===== src/rtl/video_timing_gen.sv =====
// Raster timing generator: pixel coordinates, sync strobes, data-enable and frame index.
// All outputs are registered from the same counter position, so they stay cycle-aligned.
module video_timing_gen #(
  parameter int unsigned H_ACTIVE = 1280,
  parameter int unsigned H_FP     = 110,
  parameter int unsigned H_SYNC   = 40,
  parameter int unsigned H_BP     = 220,
  parameter int unsigned V_ACTIVE = 720,
  parameter int unsigned V_FP     = 5,
  parameter int unsigned V_SYNC   = 5,
  parameter int unsigned V_BP     = 20,
  parameter logic        H_POL    = 1'b1,
  parameter logic        V_POL    = 1'b1
) (
  input  logic        i_clk,
  input  logic        i_rst_n,
  input  logic        i_ce,
  output logic [15:0] o_x,
  output logic [15:0] o_y,
  output logic        o_h_sync,
  output logic        o_v_sync,
  output logic        o_de,
  output logic        o_line_start,
  output logic        o_frame_start,
  output logic [15:0] o_frame_cnt
);

  localparam int unsigned H_TOTAL = H_ACTIVE + H_FP + H_SYNC + H_BP;
  localparam int unsigned V_TOTAL = V_ACTIVE + V_FP + V_SYNC + V_BP;

  localparam logic [15:0] H_LAST     = 16'(H_TOTAL - 1);
  localparam logic [15:0] V_LAST     = 16'(V_TOTAL - 1);
  localparam logic [15:0] H_ACT_END  = 16'(H_ACTIVE);
  localparam logic [15:0] V_ACT_END  = 16'(V_ACTIVE);
  localparam logic [15:0] H_SYNC_BEG = 16'(H_ACTIVE + H_FP);
  localparam logic [15:0] H_SYNC_END = 16'(H_ACTIVE + H_FP + H_SYNC);
  localparam logic [15:0] V_SYNC_BEG = 16'(V_ACTIVE + V_FP);
  localparam logic [15:0] V_SYNC_END = 16'(V_ACTIVE + V_FP + V_SYNC);

  logic [15:0] h_cnt;
  logic [15:0] v_cnt;
  logic [15:0] frame_idx;

  logic de_c;
  logic hs_act_c;
  logic vs_act_c;
  logic h_wrap_c;
  logic v_wrap_c;

  // Decode of the current counter position
  always_comb begin
    de_c     = (h_cnt < H_ACT_END) && (v_cnt < V_ACT_END);
    hs_act_c = (h_cnt >= H_SYNC_BEG) && (h_cnt < H_SYNC_END);
    vs_act_c = (v_cnt >= V_SYNC_BEG) && (v_cnt < V_SYNC_END);
    h_wrap_c = (h_cnt == H_LAST);
    v_wrap_c = (v_cnt == V_LAST);
  end

  // Output registers load the decode, then counters advance; strobes drop when idle
  always_ff @(posedge i_clk) begin
    if (!i_rst_n) begin
      h_cnt         <= '0;
      v_cnt         <= '0;
      frame_idx     <= '0;
      o_x           <= '0;
      o_y           <= '0;
      o_de          <= 1'b0;
      o_h_sync      <= ~H_POL;
      o_v_sync      <= ~V_POL;
      o_line_start  <= 1'b0;
      o_frame_start <= 1'b0;
      o_frame_cnt   <= '0;
    end else if (i_ce) begin
      o_x           <= h_cnt;
      o_y           <= v_cnt;
      o_de          <= de_c;
      o_h_sync      <= hs_act_c ? H_POL : ~H_POL;
      o_v_sync      <= vs_act_c ? V_POL : ~V_POL;
      o_line_start  <= (h_cnt == 16'd0);
      o_frame_start <= (h_cnt == 16'd0) && (v_cnt == 16'd0);
      o_frame_cnt   <= frame_idx;
      if (h_wrap_c) begin
        h_cnt <= '0;
        if (v_wrap_c) begin
          v_cnt     <= '0;
          frame_idx <= frame_idx + 16'd1;
        end else begin
          v_cnt <= v_cnt + 16'd1;
        end
      end else begin
        h_cnt <= h_cnt + 16'd1;
      end
    end else begin
      o_line_start  <= 1'b0;
      o_frame_start <= 1'b0;
    end
  end

endmodule


===== config.mk =====
export PLATFORM = ihp-sg13g2
export DESIGN_NAME = video_timing_gen
export DESIGN_NICKNAME = d
export VERILOG_FILES = /design/src/rtl/video_timing_gen.sv
export SDC_FILE = /design/constraint.sdc
export NUM_CORES = 1
export LEC_CHECK = 0
export BUFFER_PORTS_ARGS = -buffer_cell sg13g2_buf_2
export CORE_ASPECT_RATIO = 0.9
export CORE_MARGIN = 20
export CORE_UTILIZATION = 50
export DETAILED_ROUTE_END_ITERATION = 12
export HOLD_SLACK_MARGIN = 0.08
export PLACE_DENSITY = 0.75
export SETUP_SLACK_MARGIN = 0.02
export SYNTH_ARGS = -nofsm -noshare
export SYNTH_HDL_FRONTEND = slang
export SYNTH_SLANG_ARGS = --single-unit

===== constraint.sdc =====
create_clock -name i_clk -period 2.9 [get_ports i_clk]
set_clock_uncertainty 0.2 [all_clocks]
set_input_delay 0.29 -clock i_clk [delete_from_list [all_inputs] [get_ports i_clk]]
set_output_delay 0.29 -clock i_clk [all_outputs]
set_load 0.01 [all_outputs]

==> flow_metrics.tcl, run 1 <==
set metrics [dict create \
    status "finished with violations" \
    violations "max-fanout violations" \
    coreArea_mm2 0.01790 \
    syn_area_mm2 0.009297 \
    ys_ff_latch 101 \
    wl_metal4_um 416 \
    grt_max_degree 17 \
    p_per_area_mw_per_mm2 287.6 \
    h-tree-depth 4 \
    grt_pass1_wl_um 25880 \
    synth_most_common_cell "dfrbpq_1" \
    routed_wl_um 15710 \
    ctsResizeCount 0 \
    die_x_um 183.7 \
    hold_viol 0 \
    root_buffer "buf_8" \
    ant_nets 0 \
    path_max_fanout 8 \
    start_kind "input port" \
    ys_top_cells_by_area "dfrbpq_1, a21oi_1, nand2_1" \
    drive_above_1_share 0.1028 \
    io_pins 56 \
    die_h_um 169.4 \
    leakage_nw 468.0 \
    cp_common_cell "buf_1" \
    drv_fanout 1 \
    dp.final_hpwl_um 11840 \
    tightest_slew_ps 360.5 \
    relSlewSlack 0.8562 \
    viasPerCell 5.602 \
    ys_seq_area_frac 0.5322 \
    overflow 0 \
    final_nets 733 \
    port-buffer-count 55 \
    critical_path.max_stage_delay_ps 340 \
    antenna_found_initial 0 \
    synth_common_cells "dfrbpq_1, a21oi_1, nand2_1, nand2b_1, nor2_1" \
    crit_required_ps 2870 \
    row_count 33 \
    grtUsageTotal 0.06985 \
    report.final.setup_viol 0 \
    cts_inserted_buffers 17 \
    synth_top_area_share 0.5322 \
    post-route-period-util 0.6622 \
    worstPathCellList "dlygate4sd3_1 -> buf_2 -> buf_1 -> buf_1 -> buf_1 -> buf_1 -> buf_1 -> buf_1 -> nand2_1 -> a21oi_1" \
    diodes 0 \
    endpoint_kind "register" \
    ys.flop_type "dfrbpq_1" \
    clk_pin_slew_worst_paths_ps 30 \
    holdCritPathClass "reg2reg" \
    yosys.area.top_type "dfrbpq_1" \
    clk_latency_ps 290 \
    areaGrowthSynthToFinish_pct 20.45 \
    dieArea_mm2 0.03112 \
    drt_iter0_drc 243 \
    wl_metal2_um 8575 \
    cp_slowest_cell "dlygate4sd3_1" \
    pre_cts_ws_ps 1040 \
    clockBufferDepth 2 \
    final.setup.tns_ps 0 \
    synth.avg_cell_area_um2 16.72 \
    final_max_slew_viol_count 0 \
    peakVddDrop_uv 5099 \
    cts_tree "built" \
    layout_min_cycle_time_ps 1921 \
    wl_metal3_um 6714 \
    start_util 0.5193 \
    fin_ws_ps 979.5 \
    vias 4140 \
    worstSetupPathType "in2reg" \
    maxCapViolCount 0 \
    syn-instance-count 556 \
    tapCellCount 0 \
    arrival_ps 1890 \
    grt_pass1_vias 4215 \
    drc 0 \
    fmax_ghz 0.5207 \
    firstDrtPassIters 4 \
    wl_per_cell_um 21.25 \
    yosysWarningCount 1 \
    clock-sinks 101 \
    gp_congestion 0.4966 \
    synth.distinct_cells 32 \
    rsz0062_at_grt "no" \
]
==> cell usage in the layout (no fill, tap or decap) <==
cell type / count
a21oi_1: 76
a21oi_2: 1
a221oi_1: 1
a22oi_1: 5
and2_1: 13
and3_1: 1
and4_1: 10
buf_1: 49
buf_16: 16
buf_2: 55
buf_8: 1
dfrbpq_1: 101
dlygate4sd3_1: 2
inv_1: 23
mux2_1: 2
nand2_1: 66
nand2b_1: 51
nand3_1: 15
nand3b_1: 5
nand4_1: 19
nor2_1: 37
nor2b_1: 2
nor3_1: 6
nor3_2: 1
nor4_1: 7
nor4_2: 2
o21ai_1: 24
or2_1: 5
or3_1: 15
or4_1: 4
tiehi: 101
xnor2_1: 8
xor2_1: 15
==> state kept, by name, summed over array words and instances, names as in the netlist <==
register       count
o_x               16
o_h_sync           1
o_y               16
o_frame_start      1
o_v_sync           1
v_cnt             16
o_frame_cnt       16
frame_idx         16
h_cnt             16
o_de               1
o_line_start       1
==> per-stage QoR <==
step | cells | hold slack (ps) | util | cell area, um2 | power [W]
finish | 739 | 100.2 | 0.6255 | 11200 | 0.003220
global route | 739 | 119.7 | 0.6255 | 11200 | 0.003299
CTS | 739 | 102.9 | 0.6255 | 11200 | 0.003241
detailed placement | 709 | 94.95 | 0.5785 | 10360 | 0.001986
global placement | 709 | 90.78 | 0.5785 | 10360 | 0.001984
floorplan | 656 | 89.31 | - | 10020 | 0.001970
==> cells by family after synthesis <==
group / share of synthesized area
DFF: 0.5322
xor gates and xnor gates: 0.03591
and+or+nand+nor: 0.2576
AOI/OAI and AO/OA: 0.1065
buffers and inverters: 0.06304
other: 0.0007807
muxes: 0.003903
==> final timing paths <==
kind,endpoint,cells past startpoint,slack (ps),startpoint
setup / recovery,o_y[2],10,980,i_ce
hold / removal,o_y[12],2,100,o_y[12]
setup reg to reg,frame_idx[9],7,1050,v_cnt[9]
hold reg to reg,o_y[12],2,100,o_y[12]
==> cell type report <==
class / instances / area, um2
clock buffers: 17 / 749.3
clock inverters: 11 / 59.88
fillers: 950 / 6704
inverters: 12 / 65.32
multi-input cells: 391 / 3756
flip-flops and latches: 101 / 4948
tie cells: 101 / 733.0
repair buffers: 106 / 887.2
==> what timing repair did <==
action	in CTS	in global routing
hold endpoints to repair	5	0
setup buffers	0	0
hold buffers	2	0
==> routing by layer <==
layer / track usage / up-vias / share of wire
Metal2: 0.1795 / 1817 / 0.55
Metal5: 0 / - / 0
Metal1: - / 2228 / -
Metal3: 0.1079 / 95 / 0.43
Metal4: 0.0005843 / 0 / 0.026
==> critical path, delay by kind of cell <==
kind,cells,cell delay (ps)
and+or+nand+nor,1,90
AOI/OAI and AO/OA,1,70
buffers and inverters,8,1440
==> where the power goes <==
part / internal [W] / switching [W]
sequential: 0.00189 / 0.00000356
combinational: 0.0000265 / 0.0000482
clock: 0.000836 / 0.000412
total: 0.00276 / 0.000464
Power figures use the tool's default switching activity.
==> run 2, diff against run 1 <==
==> constraint.sdc (replaced) <==
create_clock -name i_clk -period 1.95 [get_ports i_clk]
set_clock_uncertainty 0.2 [all_clocks]
set_input_delay 0.195 -clock i_clk [delete_from_list [all_inputs] [get_ports i_clk]]
set_output_delay 0.195 -clock i_clk [all_outputs]
set_load 0.01 [all_outputs]
==> flow_metrics.tcl, run 2 (synthesis gave the netlist of run 1 again) <==
set metrics [dict create \
    status "finished with violations" \
    violations "max-fanout violations" \
    gp_congestion 0.4967 \
    clk_pin_slew_worst_paths_ps 30 \
    firstDrtPassIters 4 \
    drive_above_1_share 0.1023 \
    critPathLaunch "i_ce" \
    path_max_fanout 8 \
    routed_wl_um 15860 \
    post-cts-setup-buffers 0 \
    grtUsageTotal 0.07033 \
    die_x_um 183.7 \
    final_nets 737 \
    leakage_nw 473.6 \
    root_buffer "buf_8" \
    intPower_w 0.004100 \
    wl_metal4_um 541 \
    coreArea_mm2 0.01790 \
    diodes 0 \
    final_cell_mix "dfrbpq_1, tiehi, a21oi_1" \
    worstSetupPathType "in2reg" \
    grt_max_degree 17 \
    final_max_slew_viol_count 0 \
    ff2ff_setup_slack_ps 250 \
    clockBufferDepth 2 \
    areaGrowthSynthToFinish_pct 20.76 \
    reg2reg_depth 6 \
    fin_cells 743 \
    clk_latency_ps 300 \
    p_sw_w 0.0006883 \
    viasPerCell 5.641 \
    wl_per_cell_um 21.34 \
    wl_metal3_um 6691 \
    dp_cells 713 \
    grt_pass1_wl_um 25830 \
    p_per_area_mw_per_mm2 426.5 \
    fin_ws_ps 219.7 \
    start_kind "input port" \
    post-route-period-util 0.8873 \
    clkPwrFrac 0.387 \
    maxCapViolCount 0 \
    tightest_slew_ps 422.3 \
    vias 4191 \
    seqPwrFrac 0.589 \
    pwr-share-comb 0.023 \
    report.final.setup_viol 0 \
    grt_pass1_vias 4195 \
    crit_required_ps 1920 \
    row_count 33 \
    io_pins 56 \
    drv_fanout 1 \
    r2r-end "v_cnt[7]" \
    holdCritPathClass "reg2reg" \
    peakVddDrop_uv 7251 \
    total_power_w 0.004789 \
    antenna_found_initial 0 \
    pre_cts_ws_ps 270.4 \
    crit_end "v_cnt[7]" \
    rsz0062_at_grt "no" \
    clock-sinks 101 \
    drc 0 \
    overflow 0 \
    final.setup.tns_ps 0 \
    drt_iter0_drc 199 \
    relSlewSlack 0.8316 \
    start_util 0.5193 \
    fmax_ghz 0.5779 \
    ant_nets 0 \
    dp.final_hpwl_um 12310 \
    port-buffer-count 55 \
    wl_metal2_um 8625 \
    dieArea_mm2 0.03112 \
    h-tree-depth 4 \
    cts_tree "built" \
    endpoint_kind "register" \
    hold_viol 0 \
    arrival_ps 1700 \
    r2r-start "h_cnt[4]" \
    hold_slack_ps 101.1 \
    die_h_um 169.4 \
    p_sw_frac 0.1437 \
    cts_inserted_buffers 17 \
    tapCellCount 0 \
    layout_min_cycle_time_ps 1730 \
]
## run 2: stage by stage
stage	utilization	instance area [um2]
floorplan	-	10020
global placement	0.5801	10390
detailed placement	0.5801	10390
CTS	0.6271	11230
global route	0.6271	11230
finish	0.6271	11230
## run 2: worst min path at each step
stage	slack, ps	start	end	depth (start not counted)
6_report	100	o_x[4]	o_x[4]	2
5_1_grt	120	o_y[13]	o_y[13]	2
4_1_cts	100	o_y[8]	o_y[8]	2
3_5_place_dp	90	o_y[8]	o_y[8]	2
3_3_place_gp	90	o_h_sync	o_h_sync	2
2_1_floorplan	90	frame_idx[15]	o_frame_cnt[15]	2
## run 2: worst max-delay path, cell delays in order
cell and delay [ps]:
dlygate4sd3_1 340, buf_2 120, nand4_1 160, nor4_2 280, nand2_1 210, buf_1 170
o21ai_1 130, a21oi_1 80
## run 2: layout make-up
class	count	area, um2
clock buffer	17	749.3
clock inverter	11	59.88
sequential	101	4948
timing repair buffer	110	916.3
multi-input combinational	391	3756
inverter	12	65.32
tie	101	733.0
fill	923	6675
## run 2: timing repair
item	4_1_cts	5_1_grt
hold buffers	2	0
hold endpoints to repair	14	0
setup endpoints to repair	0	0
gates resized for setup	0	0
## run 2: power groups by stage
stage / Combinational, W / Clock (W) / Sequential (W)
floorplan: 0.0000840 / 0 / 0.00285
global route: 0.000126 / 0.00196 / 0.00282
global placement: 0.000104 / 0 / 0.00285
finish: 0.000111 / 0.00186 / 0.00282
detailed placement: 0.000104 / 0 / 0.00285
CTS: 0.000108 / 0.00189 / 0.00282
## run 2: routing by layer
metal   GRT usage  part of all wire
Metal2     0.1804              0.54
Metal4   0.001461             0.034
Metal3     0.1083              0.42
Metal5          0                 0
==> run 3, diff against run 2 <==
--- a/config.mk
+++ b/config.mk
@@ -8,10 +8,10 @@
 export BUFFER_PORTS_ARGS = -buffer_cell sg13g2_buf_2
 export CORE_ASPECT_RATIO = 0.9
 export CORE_MARGIN = 20
-export CORE_UTILIZATION = 50
+export CORE_UTILIZATION = 30
 export DETAILED_ROUTE_END_ITERATION = 12
 export HOLD_SLACK_MARGIN = 0.08
-export PLACE_DENSITY = 0.75
+export PLACE_DENSITY = 0.51
 export SETUP_SLACK_MARGIN = 0.02
 export SYNTH_ARGS = -nofsm -noshare
 export SYNTH_HDL_FRONTEND = slang
==> flow_metrics.tcl, run 3 (synthesis gave the netlist of run 1 again) <==
set metrics [dict create \
    gp_congestion 0.4912 \
    grt.metal3_usage 0.08615 \
    leakage_nw 1222 \
    min_from "o_frame_cnt[8]" \
    h-tree-depth 4 \
    violations "max-fanout violations" \
    final_cell_mix "dfrbpq_1, tiehi, a21oi_1" \
    clk_pin_slew_worst_paths_ps 30 \
    viasPerCell 5.348 \
    die_h_um 207.0 \
    drc 0 \
    firstDrtPassIters 4 \
    diodes 0 \
    fin_cells 747 \
    final_nets 741 \
    dp.final_hpwl_um 13150 \
    antenna_found_initial 0 \
    whs_path_depth 2 \
    ff2ff_setup_slack_ps 170 \
    grt_pass1_wl_um 26500 \
    grt_util_metal4 0 \
    num-fill-cells 1936 \
    cts_tree "built" \
    r2r-end "frame_idx[7]" \
    post-cts-setup-buffers 0 \
    routed_wl_um 16980 \
    arrival_ps 1740 \
    hold_slack_ps 103.5 \
    report.final.setup_viol 0 \
    p_per_area_mw_per_mm2 427.4 \
    port-buffer-count 55 \
    dp_cells 717 \
    coreArea_mm2 0.03012 \
    row_count 43 \
    cts_inserted_buffers 17 \
    fmax_ghz 0.5614 \
    worstSetupPathType "reg2reg" \
    root_buffer "buf_8" \
    total_power_w 0.004811 \
    overflow 0 \
    tapCellCount 0 \
    vias 3995 \
    drt_iter0_drc 116 \
    drive_above_1_share 0.1017 \
    ant_nets 0 \
    holdBufCountCts 2 \
    final.setup.tns_ps 0 \
    areaGrowthSynthToFinish_pct 21.08 \
    fin_ws_ps 168.8 \
    start_kind "register" \
    post-route-period-util 0.9134 \
    pre_cts_ws_ps 208.8 \
    min_to "o_frame_cnt[8]" \
    r2r-start "h_cnt[2]" \
    crit_required_ps 1910 \
    drv_fanout 1 \
    tightest_slew_ps 279.7 \
    rsz0062_at_grt "no" \
    peakVddDrop_uv 20930 \
    clock-sinks 101 \
    clockBufferDepth 2 \
    grt_max_degree 17 \
    final_max_slew_viol_count 0 \
    path_max_fanout 6 \
    start_util 0.3087 \
    clk_latency_ps 300 \
    reg2reg_depth 7 \
    dieArea_mm2 0.04669 \
    grt_pass1_vias 4121 \
    endpoint_kind "register" \
    holdCritPathClass "reg2reg" \
    io_pins 56 \
    ctsResizeCount 0 \
    status "finished with violations" \
    hold_viol 0 \
    grtUsageTotal 0.04891 \
    relSlewSlack 0.8885 \
    die_x_um 225.6 \
    grt_util_metal2 0.1123 \
    grt-busiest-layer "Metal2" \
    maxCapViolCount 0 \
    layout_min_cycle_time_ps 1781 \
    wl_per_cell_um 22.73 \
]
run 3: changes by cell type in the layout (fill, tap and decap cells not counted), sizes merged:
cell,change
buf,+4
run 3: where the power goes:
group	total [W]	internal (W)	switching, W
Clock	0.00188	0.00124	0.000631
Sequential	0.00282	0.00282	0.00000582
Combinational	0.000112	0.0000397	0.0000726
run 3: area by class of cell:
class	instances	area [um2]	area share
Clock buffer	17	749.3	0.06657
Multi-Input combinational cell	391	3756	0.3337
Timing Repair Buffer	114	945.3	0.08398
Clock inverter	11	59.88	0.005319
Tie cell	101	733.0	0.06512
Inverter	12	65.32	0.005803
Sequential cell	101	4948	0.4396
run 3: per-layer routing:
metal / part of all wire / wire length, um
Metal3: 0.47 / 7983
Metal5: 0 / 0
Metal4: 0.0037 / 63
Metal2: 0.53 / 8931
run 3: worst max path at each step:
stage,endpoint,from,cells past startpoint
after floorplan,v_cnt[14],h_cnt[2],6
after global placement,frame_idx[12],h_cnt[2],7
after detailed placement,frame_idx[7],h_cnt[2],7
after CTS,frame_idx[7],h_cnt[2],7
after global routing,frame_idx[12],h_cnt[2],7
final,frame_idx[7],h_cnt[2],7
run 3: critical path, cell delays in order (launching register included):
cell and delay, ps:
dfrbpq_1 240, or4_1 280, nor4_1 170, nand4_1 160
buf_1 180, buf_1 160, or3_1 170, a21oi_1 90
run 3: through the flow:
step | area [um2] | util
6_report | 11260 | 0.3738
2_1_floorplan | 10020 | -
4_1_cts | 11260 | 0.3738
3_5_place_dp | 10410 | 0.3458
3_3_place_gp | 10410 | 0.3458
5_1_grt | 11260 | 0.3738
